==> config.mk <==
export PLATFORM = ihp-sg13g2
export DESIGN_NAME = rvc_asap_5pl_lsu_flat
export DESIGN_NICKNAME = d
export VERILOG_FILES = /design/src/rtl/rvc_asap_5pl_lsu.sv /design/src/rtl/rvc_asap_5pl_lsu_if.sv /design/src/flat_wrapper.sv
export SDC_FILE = /design/constraint.sdc
export NUM_CORES = 1
export LEC_CHECK = 0
export BUFFER_PORTS_ARGS = -buffer_cell sg13g2_buf_2
export CORE_MARGIN = 24
export CORE_UTILIZATION = 35
export CTS_BUF_LIST = sg13g2_buf_4 sg13g2_buf_8
export CTS_CLUSTER_DIAMETER = 30
export CTS_CLUSTER_SIZE = 8
export DETAILED_ROUTE_END_ITERATION = 16
export PLACE_DENSITY = 0.74
export RECOVER_POWER = 50
export SLEW_MARGIN = 20
export SYNTH_ARGS = -nofsm -noshare
export SYNTH_HDL_FRONTEND = slang
export SYNTH_SLANG_ARGS = --single-unit
==> constraint.sdc <==
create_clock -name Clock -period 2.4 [get_ports Clock]
set_input_delay 0.48 -clock Clock [delete_from_list [all_inputs] [get_ports Clock]]
set_output_delay 0.48 -clock Clock [all_outputs]
set_load 0.02 [all_outputs]
==> src/rtl/rvc_asap_5pl_lsu.sv <==
// rvc_asap_5pl_lsu -- load/store unit for the 5-stage rvc_asap core.
//
// Converts a Q103H memory op (byte/half/word, signed/unsigned) into a
// word-aligned d_mem request and realigns/extends the read word one cycle
// later.
//
// Ports:
//   Clock, Rst      core clock, synchronous active-high reset
//   LsuValid        memory op present
//   LsuIsLoad/Store op type
//   LsuFunct3       0 B, 1 H, 2 W, 4 BU, 5 HU
//   LsuAddr         byte address
//   LsuStoreData    store value, unaligned in [31:0]
//   LsuStall        requester must hold inputs while high
//   dmem            d_mem request/response bus (master side)
//   LsuLoadData     aligned, extended load result
//   LsuLoadValid    one-cycle pulse qualifying LsuLoadData
//   LsuMisalign     one-cycle pulse, misaligned access dropped
//
// Build option RVC_LSU_MISALIGN_SPLIT_EN: when defined, accesses crossing a
// word boundary are split into two consecutive d_mem accesses; otherwise they
// are dropped and flagged on LsuMisalign.

package rvc_asap_pkg;
    localparam int unsigned XLEN  = 32;
    localparam int unsigned OFF_W = 2;    // byte offset within a d_mem word
endpackage

module rvc_asap_5pl_lsu
    import rvc_asap_pkg::*;
(
    input  logic               Clock,
    input  logic               Rst,
    input  logic               LsuValid,
    input  logic               LsuIsLoad,
    input  logic               LsuIsStore,
    input  logic [2:0]         LsuFunct3,
    input  logic [XLEN-1:0]    LsuAddr,
    input  logic [XLEN-1:0]    LsuStoreData,
    output logic               LsuStall,
    rvc_asap_5pl_lsu_if.master dmem,
    output logic [XLEN-1:0]    LsuLoadData,
    output logic               LsuLoadValid,
    output logic               LsuMisalign
);

    typedef enum logic [0:0] {IDLE, SPLIT2} state_t;

    state_t           state, next_state;
    logic [3:0]       base_mask;
    logic [7:0]       mask8;
    logic [XLEN-1:0]  st_lo;
    logic             legal, op_ok, misalign;

    // load return pipeline: aligns offset/funct3 with the read latency
    logic             rd_pend;
    logic [OFF_W-1:0] rd_off;
    logic [2:0]       rd_f3;
    logic             issue_rd;
    logic [OFF_W-1:0] issue_off;
    logic [2:0]       issue_f3;
    logic [2*XLEN-1:0] rd_pair;
    logic [XLEN-1:0]  rd_word;

`ifdef RVC_LSU_MISALIGN_SPLIT_EN
    logic [2*XLEN-1:0] st64;
    logic [XLEN-1:0]  st_hi;
    logic [XLEN-3:0]  sp_waddr;
    logic [3:0]       sp_mask;
    logic [XLEN-1:0]  sp_wdata;
    logic             sp_load;
    logic [OFF_W-1:0] sp_off;
    logic [2:0]       sp_f3;
    logic             rd_split, issue_split;
    logic [XLEN-1:0]  lo_hold;
`endif

    always_comb begin
        case (LsuFunct3[1:0])
            2'd0:    base_mask = 4'h1;
            2'd1:    base_mask = 4'h3;
            default: base_mask = 4'hF;
        endcase
    end

    assign mask8    = {4'h0, base_mask} << LsuAddr[1:0];
    assign misalign = |mask8[7:4];

`ifdef RVC_LSU_MISALIGN_SPLIT_EN
    assign st64  = {{XLEN{1'b0}}, LsuStoreData} << {LsuAddr[1:0], 3'b000};
    assign st_lo = st64[XLEN-1:0];
    assign st_hi = st64[2*XLEN-1:XLEN];
`else
    assign st_lo = LsuStoreData << {LsuAddr[1:0], 3'b000};
`endif

    always_comb begin
        case (LsuFunct3)
            3'd0, 3'd1, 3'd2: legal = 1'b1;
            3'd4, 3'd5:       legal = LsuIsLoad;
            default:          legal = 1'b0;
        endcase
    end

    assign op_ok = LsuValid & (LsuIsLoad | LsuIsStore) & legal;

    always_comb begin
        next_state        = state;
        LsuStall          = 1'b0;
        LsuMisalign       = 1'b0;
        dmem.DMemAddr     = '0;
        dmem.DMemWrData   = '0;
        dmem.DMemByteEn   = '0;
        dmem.DMemWrEn     = 1'b0;
        dmem.DMemRdEn     = 1'b0;
        issue_rd          = 1'b0;
        issue_off         = LsuAddr[1:0];
        issue_f3          = LsuFunct3;
`ifdef RVC_LSU_MISALIGN_SPLIT_EN
        issue_split       = 1'b0;
`endif
        if (!Rst) begin
            case (state)
                IDLE: begin
                    if (op_ok) begin
`ifdef RVC_LSU_MISALIGN_SPLIT_EN
                        // low word goes out now for both aligned and split ops
                        dmem.DMemAddr   = {LsuAddr[XLEN-1:2], 2'b00};
                        dmem.DMemByteEn = mask8[3:0];
                        dmem.DMemWrData = st_lo;
                        dmem.DMemWrEn   = LsuIsStore;
                        dmem.DMemRdEn   = LsuIsLoad;
                        if (misalign) begin
                            LsuStall   = 1'b1;
                            next_state = SPLIT2;
                        end else begin
                            issue_rd   = LsuIsLoad;
                        end
`else
                        if (misalign) begin
                            LsuMisalign = 1'b1;
                        end else begin
                            dmem.DMemAddr   = {LsuAddr[XLEN-1:2], 2'b00};
                            dmem.DMemByteEn = mask8[3:0];
                            dmem.DMemWrData = st_lo;
                            dmem.DMemWrEn   = LsuIsStore;
                            dmem.DMemRdEn   = LsuIsLoad;
                            issue_rd        = LsuIsLoad;
                        end
`endif
                    end
                end
`ifdef RVC_LSU_MISALIGN_SPLIT_EN
                SPLIT2: begin
                    dmem.DMemAddr   = {sp_waddr, 2'b00};
                    dmem.DMemByteEn = sp_mask;
                    dmem.DMemWrData = sp_wdata;
                    dmem.DMemWrEn   = ~sp_load;
                    dmem.DMemRdEn   = sp_load;
                    issue_rd        = sp_load;
                    issue_split     = sp_load;
                    issue_off       = sp_off;
                    issue_f3        = sp_f3;
                    next_state      = IDLE;
                end
`endif
                default: next_state = IDLE;
            endcase
        end
    end

    always_ff @(posedge Clock) begin
        if (Rst) begin
            state    <= IDLE;
            rd_pend  <= 1'b0;
            rd_off   <= '0;
            rd_f3    <= '0;
`ifdef RVC_LSU_MISALIGN_SPLIT_EN
            rd_split <= 1'b0;
            lo_hold  <= '0;
            sp_waddr <= '0;
            sp_mask  <= '0;
            sp_wdata <= '0;
            sp_load  <= 1'b0;
            sp_off   <= '0;
            sp_f3    <= '0;
`endif
        end else begin
            state    <= next_state;
            rd_pend  <= issue_rd;
            rd_off   <= issue_off;
            rd_f3    <= issue_f3;
`ifdef RVC_LSU_MISALIGN_SPLIT_EN
            rd_split <= issue_split;
            // low read word returns during SPLIT2; keep it for the merge
            if (state == SPLIT2)
                lo_hold <= dmem.DMemRdData;
            if (next_state == SPLIT2) begin
                sp_waddr <= LsuAddr[XLEN-1:2] + 1'b1;
                sp_mask  <= mask8[7:4];
                sp_wdata <= st_hi;
                sp_load  <= LsuIsLoad;
                sp_off   <= LsuAddr[1:0];
                sp_f3    <= LsuFunct3;
            end
`endif
        end
    end

`ifdef RVC_LSU_MISALIGN_SPLIT_EN
    assign rd_pair = rd_split ? {dmem.DMemRdData, lo_hold} : {{XLEN{1'b0}}, dmem.DMemRdData};
`else
    assign rd_pair = {{XLEN{1'b0}}, dmem.DMemRdData};
`endif
    assign rd_word = XLEN'(rd_pair >> {rd_off, 3'b000});

    always_comb begin
        case (rd_f3)
            3'd0:    LsuLoadData = {{24{rd_word[7]}}, rd_word[7:0]};
            3'd1:    LsuLoadData = {{16{rd_word[15]}}, rd_word[15:0]};
            3'd4:    LsuLoadData = {24'h0, rd_word[7:0]};
            3'd5:    LsuLoadData = {16'h0, rd_word[15:0]};
            default: LsuLoadData = rd_word;
        endcase
    end

    assign LsuLoadValid = rd_pend & ~Rst;

endmodule

==> src/rtl/rvc_asap_5pl_lsu_if.sv <==
// rvc_asap_5pl_lsu_if -- d_mem request/response bus.
//
// Signals:
//   DMemAddr    word-aligned address
//   DMemWrData  write word
//   DMemByteEn  byte enables
//   DMemWrEn    write strobe
//   DMemRdEn    read strobe
//   DMemRdData  read word, valid one cycle after DMemRdEn
// Modports: master (LSU side), slave (memory side).

interface rvc_asap_5pl_lsu_if;
    logic [31:0] DMemAddr;
    logic [31:0] DMemWrData;
    logic [3:0]  DMemByteEn;
    logic        DMemWrEn;
    logic        DMemRdEn;
    logic [31:0] DMemRdData;

    modport master (
        output DMemAddr, DMemWrData, DMemByteEn, DMemWrEn, DMemRdEn,
        input  DMemRdData
    );

    modport slave (
        input  DMemAddr, DMemWrData, DMemByteEn, DMemWrEn, DMemRdEn,
        output DMemRdData
    );
endinterface

==> src/flat_wrapper.sv <==
// flat-port wrapper written by rule: the top's interface ports become plain ports
module rvc_asap_5pl_lsu_flat import rvc_asap_pkg::*;
  (Clock, Rst, LsuValid, LsuIsLoad, LsuIsStore, LsuFunct3, LsuAddr, LsuStoreData, LsuStall, LsuLoadData, LsuLoadValid, LsuMisalign, dmem_DMemAddr, dmem_DMemWrData, dmem_DMemByteEn, dmem_DMemWrEn, dmem_DMemRdEn, dmem_DMemRdData);
  rvc_asap_5pl_lsu_if dmem_i ();
  input  logic Clock;
  input  logic Rst;
  input  logic LsuValid;
  input  logic LsuIsLoad;
  input  logic LsuIsStore;
  input  logic [2:0] LsuFunct3;
  input  logic [XLEN-1:0] LsuAddr;
  input  logic [XLEN-1:0] LsuStoreData;
  output logic LsuStall;
  output logic [XLEN-1:0] LsuLoadData;
  output logic LsuLoadValid;
  output logic LsuMisalign;
  output wire logic [$bits(dmem_i.DMemAddr)-1:0] dmem_DMemAddr;
  output wire logic [$bits(dmem_i.DMemWrData)-1:0] dmem_DMemWrData;
  output wire logic [$bits(dmem_i.DMemByteEn)-1:0] dmem_DMemByteEn;
  output wire logic [$bits(dmem_i.DMemWrEn)-1:0] dmem_DMemWrEn;
  output wire logic [$bits(dmem_i.DMemRdEn)-1:0] dmem_DMemRdEn;
  input wire logic [$bits(dmem_i.DMemRdData)-1:0] dmem_DMemRdData;
  assign dmem_DMemAddr = dmem_i.DMemAddr;
  assign dmem_DMemWrData = dmem_i.DMemWrData;
  assign dmem_DMemByteEn = dmem_i.DMemByteEn;
  assign dmem_DMemWrEn = dmem_i.DMemWrEn;
  assign dmem_DMemRdEn = dmem_i.DMemRdEn;
  assign dmem_i.DMemRdData = dmem_DMemRdData;
  rvc_asap_5pl_lsu u_core (.Clock(Clock), .Rst(Rst), .LsuValid(LsuValid), .LsuIsLoad(LsuIsLoad), .LsuIsStore(LsuIsStore), .LsuFunct3(LsuFunct3), .LsuAddr(LsuAddr), .LsuStoreData(LsuStoreData), .LsuStall(LsuStall), .dmem(dmem_i), .LsuLoadData(LsuLoadData), .LsuLoadValid(LsuLoadValid), .LsuMisalign(LsuMisalign));
endmodule
; ---- Yosys cells after proc, flatten, opt, wreduce, memory -nomap -nowiden
; Index checks and enable logic that the tools add are counted.
; W data, S select, Z words.
[totals]
latchBits = 0
wordCells = 46
inputBits = 104
ram_bits = 0
output_inout_bits = 105
rom_bits = 0
ff_bits = 6
memories = 0
[op_classes]
n_reduce_logical = 6
n_bitwise = 5
n_eq_ne = 8
addsub = 0
multipliers = 0
shifts = 3
magnitude_cmp = 0
n_mux = 21
n_div = 0
[op_table]
columns = op, n
row1 = $mux W32, 6
row2 = $pmux W32 S4, 1
row3 = $shl A32 B5 Y32, 1
row4 = $shr A32 B5 Y32, 1
row5 = $eq A3 B3 Y1 const B, 4
row6 = $mux W4, 3
row7 = $mux W1, 9
row8 = $pmux W4 S2, 1
row9 = $shl A4 B2 Y8, 1
row10 = $eq A3 B1 Y1 const B, 2
row11 = $logic_not A3 Y1, 2
row12 = $reduce_or A4 Y1, 1
row13 = $and A1 B1 Y1, 3
row14 = $eq A3 B2 Y1 const B, 1
row15 = $reduce_or A3 Y1, 1
row16 = $eq A2 B1 Y1 const B, 1
row17 = $logic_not A2 Y1, 1
row18 = $pmux W1 S2, 1
row19 = $reduce_or A2 Y1, 1
row20 = $not A1 Y1, 1
row21 = $or A1 B1 Y1, 1

; ---- Longest topological paths before layout
; Gate-level depths: netlist (run 1).
[depth]
ltp_word = 7
mapped_depth = 7
mapped_depth_nobuf = 4

; ---- Least setup slack after synthesis (run 1)
; OpenSTA, ideal clock, no wires.
[synth_timing]
path_kind = input -> output
from = in LsuFunct3[0]
to = out dmem_DMemAddr[10]
setup_slack_ps = 602
arrival_time_ps = 1318
required_ps = 1920
cell_stages = 6
path_buffers = 2
cell_sequence = or2_1 > a221oi_1 > and2_1 > buf_8 > buf_8 > and2_1
[synth_via]
elab_chain_cells = 7
elab_cells_between_ends = 17
classes_between = 5 x eq/ne / 1 x shift / 5 x mux / 1 x bitwise / 5 x reduce/logical
[synth_lines]
columns = element, line_no
row1 = from (decl), flat_wrapper.sv:10  ; input logic [2:0] LsuFunct3;
row2 = $eq A2 B1 Y1 / $logic_not A2 Y1 (equally long branches), rvc_asap_5pl_lsu.sv:79  ; case (LsuFunct3[1:0])
row3 = $pmux W4 S2, rvc_asap_5pl_lsu.sv:79
row4 = $shl A4 B2 Y8, rvc_asap_5pl_lsu.sv:86  ; assign mask8 = {4'h0, base_mask} << LsuAddr[1:0];
row5 = $reduce_or A4 Y1, rvc_asap_5pl_lsu.sv:87  ; assign misalign = |mask8[7:4];
row6 = $mux W32, rvc_asap_5pl_lsu.sv:140  ; if (misalign) begin
row7 = $mux W32 *, rvc_asap_5pl_lsu.sv:125  ; if (op_ok) begin
row8 = $mux W32 *, rvc_asap_5pl_lsu.sv:122  ; if (!Rst) begin
row9 = to (decl), flat_wrapper.sv:17  ; output wire logic [$bits(dmem_i.DMemAddr)-1:0] dmem_DMemAddr;
; Every way passes the cells marked *; elsewhere a longest branch is shown, timed or not.

; ---- Final worst setup path (run 1)
[layout_timing]
from = in LsuFunct3[0]
to = out dmem_DMemAddr[19]
; Same word-level chain as after synthesis.

==> results of run 1 <==
==> cells by family (layout without fill, tap and decap cells) <==
| family | Yosys count | after routing | synth area share [%] |
|---|---|---|---|
| AND/OR/NAND/NOR | 170 | 170 | 44.4 |
| AO/OA/AOI/OAI | 70 | 70 | 20.4 |
| buffers and inverters | 34 | 245 | 9.80 |
| multiplexers | 28 | 28 | 15.5 |
| flip-flops | 6 | 6 | 8.97 |
| other | 2 | 9 | 0.443 |
| XOR/XNOR | 1 | 1 | 0.443 |
==> how the worst max path moves through the flow <==
stage                                     end  cells after the start
after floorplan             dmem_DMemAddr[10]                      6
after global placement    dmem_DMemWrData[28]                      7
after detailed placement    dmem_DMemAddr[31]                      7
after CTS                   dmem_DMemAddr[31]                      7
after global routing        dmem_DMemAddr[12]                      7
final                       dmem_DMemAddr[19]                      7
==> synth_stat cells <==
| cell | count | area, um^2 |
|---|---|---|
| a221oi_1 | 2 | 29.0 |
| a22oi_1 | 11 | 119 |
| nand3b_1 | 1 | 12.7 |
| a21o_1 | 1 | 12.7 |
| nand2b_1 | 3 | 27.2 |
| dfrbpq_1 | 6 | 294 |
| nor3_2 | 2 | 32.7 |
| inv_1 | 5 | 27.2 |
| tiehi | 1 | 7.26 |
| and2_1 | 52 | 472 |
| nand2_2 | 1 | 10.9 |
| nand3_1 | 1 | 9.07 |
| nand2_1 | 17 | 123 |
| or2_1 | 1 | 9.07 |
| nor2b_1 | 33 | 299 |
| nor3_1 | 9 | 81.6 |
| mux2_1 | 28 | 508 |
| buf_8 | 4 | 94.3 |
| a21oi_1 | 40 | 363 |
| tielo | 1 | 7.26 |
| nor2_1 | 47 | 341 |
| and3_1 | 3 | 38.1 |
| buf_1 | 18 | 131 |
| xor2_1 | 1 | 14.5 |
| buf_4 | 1 | 14.5 |
| o21ai_1 | 16 | 145 |
| buf_2 | 6 | 54.4 |
==> report_power, final <==
part / total [mW] / switching [mW] / internal, mW
sequential: 0.143 / 0.00274 / 0.140
clock: 0.0682 / 0.0226 / 0.0455
combinational: 0.334 / 0.189 / 0.144
total: 0.544 / 0.215 / 0.330
==> placed cells by master (no fill, tap or decap), drive strengths merged <==
cell / n
tielo: 3
mux2: 28
nand2b: 3
nand3: 1
a22oi: 11
nand3b: 1
tiehi: 6
or2: 1
a21o: 1
nor3: 11
nor2b: 33
and2: 52
a221oi: 2
nor2: 47
xor2: 1
a21oi: 40
inv: 5
and3: 3
dfrbpq: 6
o21ai: 16
nand2: 18
buf: 240
==> area by class of cell <==
cell class              instances  area (um^2)
fillers                       569         3670
multi-input cells             269         2650
repair buffers                237         2000
flip-flops and latches          6          294
tie cells                       9         65.3
clock buffers                   3         43.5
inverters                       5         27.2
==> stage by stage <==
| stage | std cells | power [mW] |
|---|---|---|
| 5_1_grt | 529 | 0.583 |
| 4_1_cts | 529 | 0.561 |
| 3_5_place_dp | 526 | 0.491 |
| 2_1_floorplan | 318 | 0.339 |
| 3_3_place_gp | 526 | 0.486 |
| 6_report | 529 | 0.544 |
==> per-layer routing <==
layer	global-route usage (%)	up-vias
Metal2	23.3	1247
Metal3	13.1	40
Metal4	0	0
Metal1	-	1464
Metal5	0	-
==> flip-flops by register name (all words and copies together), names as in the netlist <==
register	count
u_core.rd_pend	1
u_core.rd_f3	3
u_core.rd_off	2
==> results_dict.tcl, run 1 <==
set metrics [dict create \
    core_area_um2 8750 \
    gp_congestion 0.610 \
    finalCritPeriodShare_pct 91.0 \
    whs_ns 0.492 \
    io_buffers 205 \
    rsz0062_at_grt "false" \
    finalSetupTns_ns 0 \
    slew-limit-headroom_pct 79.7 \
    grt_start_max_net_pins 9 \
    postSynthCellCount 311 \
    hold_class "in -> reg" \
    start_util_pct 37.5 \
    crit_chain "buf_2 -> or2_1 -> a221oi_1 -> and2_1 -> buf_1 -> and2_1 -> buf_2" \
    gr-total-overflow 0 \
    root_buffer "buf_4" \
    cts_made_buffers 3 \
    crit_family "simple AND/OR/NAND/NOR gates" \
    slew_viol_final 0 \
    grt_usage_pct 8.79 \
    max_freq_ghz 0.458 \
    worstSetupPathType "in -> out" \
    min_period_ns 2.18 \
    avgRoutedWirePerCell_um 27.2 \
    hold_depth 2 \
    die_h_um 145 \
    min_to "u_core.rd_f3[0]" \
    worstHoldStart "Rst" \
    avgViaCountPerCell 5.20 \
    drtPass1Iterations 4 \
    fin_ws_ns 0.215 \
    hold_viol 0 \
    clock_sinks 6 \
    start_kind "primary input" \
    metal3WireLength_mm 6.02 \
    drtAntennaViolNets 0 \
    maxUsedRoutingLayer "Metal4" \
    p_per_area_nw_per_um2 107 \
    crit_start "LsuFunct3[0]" \
    first_global_vias 2814 \
    cts.clk_slew.worst_paths_ns 0.03 \
    ys_ff_latch 6 \
    dpl_cell_area_um2 5130 \
    cpMaxStageDelayCell "a221oi_1" \
    die_area_um2 21000 \
    cts_setup_buffers 0 \
    synth-seq-area-share_pct 8.97 \
    cts_resized 0 \
    post-place-ws_ns 0.230 \
    finalSetupViolations 0 \
    cp_max_fo 8 \
    hpwl_mm 12.9 \
    drt_iter0_drc 155 \
    required_ns 1.92 \
    grt_pass1_wl_mm 20.6 \
    cp.buffers_inverters 3 \
    drive_above_1_share_pct 30.2 \
    fin_area_um2 5080 \
    syn_avg_cell_area_um2 10.5 \
    yosysWarnings 1 \
    outcome "finished, final reports clean" \
    finish.utilization_pct 58.0 \
    antenna_found_initial 0 \
    fin_nets 635 \
    fanout_violations 0 \
    wl_metal4_um 235 \
    peakVddDrop_v 0.000714 \
    slowest_delay_ns 0.36 \
    fp.dieW_um 145 \
    route.detailed.drc 0 \
    wl_mm 14.4 \
    worstMarginPinSlew_ns 0.510 \
    maxCapViolCount 0 \
    tapCellCount 0 \
    htreeDepth 1 \
    yosysUniqueCellTypes 27 \
    rows 24 \
    cts_tree "built" \
    wl_metal2_mm 8.15 \
    ioPinCount 209 \
    p_leak_nw 253 \
    cp_data_arrival_time_ns 1.70 \
    syn_to_final_growth_pct 54.9 \
    synth_area_um2 3280 \
    ctsHoldBuffers 0 \
    crit_path_end_kind "output port" \
    cts_buffer_depth 2 \
    n_antenna_cell 0 \
    num_vias 2751 \
]
(Power assumes the default switching activity.)
==> run 2, diff against run 1 <==
Settings changed: CORE_MARGIN 24 to 20, PLACE_DENSITY 0.74 to default, PLACE_DENSITY_LB_ADDON from default to 0.2.
==> run 2 against run 1 <==
Compared with the run above: clock-buffer cell count unchanged; sequential share of layout area about the same; core utilization rose by 0.23 points; total power grew 0.63%; first-iteration DRC count shrank 32%; final cell count increased by 0.19%; critical endpoint is now dmem_DMemWrData[4]; highest routed layer unchanged.
==> results_dict.tcl, run 2 (synthesized netlist as in run 1, its figures left out) <==
set metrics [dict create \
    slew-limit-headroom_pct 80.6 \
    finish.utilization_pct 58.3 \
    ctsHoldBuffers 0 \
    hold_viol 0 \
    clock_sinks 6 \
    cts_buffer_depth 2 \
    fp.dieW_um 137 \
    finalSetupViolations 0 \
    fin_nets 636 \
    hold_class "in -> reg" \
    cp.buffers_inverters 4 \
    layout_common_cells "buf_2, buf_1, and2_1" \
    gp_congestion 0.639 \
    maxCapViolCount 0 \
    cts_setup_buffers 0 \
    avgRoutedWirePerCell_um 24.2 \
    crit_chain "buf_1 -> or2_1 -> a221oi_1 -> buf_1 -> and2_1 -> buf_1 -> and2_1 -> buf_2" \
    largest_reg_flops 3 \
    die_h_um 137 \
    cts_made_buffers 3 \
    avgViaCountPerCell 5.12 \
    regMostFlops "u_core.rd_f3" \
    route.detailed.drc 0 \
    required_ns 1.92 \
    hpwl_mm 11.5 \
    crit_family "buffers and inverters" \
    fin_area_um2 5100 \
    finalCritPeriodShare_pct 86.9 \
    top_regs "u_core.rd_f3 x3, u_core.rd_off x2, u_core.rd_pend x1" \
    rsz0062_at_grt "false" \
    metal3WireLength_mm 6.19 \
    worstMarginPinSlew_ns 0.487 \
    core_area_um2 8750 \
    regArea_um2 294 \
    wl_mm 12.8 \
    p_per_area_nw_per_um2 107 \
    drtPass1Iterations 4 \
    rows 24 \
    outcome "finished, final reports clean" \
    p_leak_nw 253 \
    max_freq_ghz 0.479 \
    fill_cells 564 \
    post-place-ws_ns 0.345 \
    syn_to_final_growth_pct 55.5 \
    p_total_mw 0.548 \
    root_buffer "buf_4" \
    multi_input_area_um2 2650 \
    critPathMostFrequentCell "buf_1" \
    start_kind "primary input" \
    slew_viol_final 0 \
    first_global_vias 2755 \
    drt_iter0_drc 105 \
    grt_usage_pct 8.87 \
    fanout_violations 0 \
    cts_tree "built" \
    cpMaxStageDelayCell "a221oi_1" \
    die_area_um2 18700 \
    gr-total-overflow 0 \
    tapCellCount 0 \
    antenna_found_initial 0 \
    ioPinCount 209 \
    drtAntennaViolNets 0 \
    slowest_delay_ns 0.24 \
    cts_resized 0 \
    start_util_pct 37.5 \
    n_antenna_cell 0 \
    mostFrequentLayoutCell "buf_2" \
    io_buffers 205 \
    fin_ws_ns 0.314 \
    peakVddDrop_v 0.000817 \
    num_vias 2712 \
    worstSetupPathType "in -> out" \
    wl_metal2_mm 6.49 \
    crit_path_end_kind "output port" \
    grt_start_max_net_pins 9 \
    finalSetupTns_ns 0 \
    grt_pass1_wl_mm 18.4 \
    cp_data_arrival_time_ns 1.61 \
    dpl_cell_area_um2 5150 \
    min_period_ns 2.09 \
    wl_metal4_um 126 \
    cp_max_fo 8 \
    htreeDepth 1 \
    cts.clk_slew.worst_paths_ns 0.03 \
    drive_above_1_share_pct 30.0 \
]
-- run 2: cell types whose count changed in the layout (fill, tap and decap cells not counted) --
cell and change:
buf_8 +1, buf_2 -2, buf_1 +2
-- run 2: metal layers --
| metal | vias to the layer above | part of all wire (%) | track usage (%) |
|---|---|---|---|
| Metal2 | 1220 | 51 | 21.4 |
| Metal1 | 1465 | - | - |
| Metal4 | 0 | 0.98 | 0 |
| Metal5 | - | 0 | 0 |
| Metal3 | 27 | 48 | 14.8 |
-- run 2: final cells by class --
cell class / instances / area share, %
multi-input cells: 269 / 52.0
tie cells: 9 / 1.28
clock buffers: 3 / 0.854
flip-flops and latches: 6 / 5.77
inverters: 5 / 0.534
repair buffers: 238 / 39.6
-- run 2: path summary, 6_finish.rpt --
| path | slack (ns) | cells past startpoint | from | to |
|---|---|---|---|---|
| hold / removal | 0.48 | 2 | Rst | u_core.rd_off[1] |
| setup / recovery | 0.31 | 8 | LsuFunct3[0] | dmem_DMemWrData[4] |
-- run 2: power by group --
part	switching (mW)	total (mW)	internal, mW
Sequential	0.00340	0.143	0.140
Combinational	0.184	0.337	0.153
Clock	0.0219	0.0675	0.0454
-- run 2: through the flow --
stage                     cells  hold WS (ns)
after detailed placement    527         0.645
final                       530         0.482
after CTS                   530         0.481
after floorplan             318         0.533
after global routing        530         0.483
after global placement      527         0.646
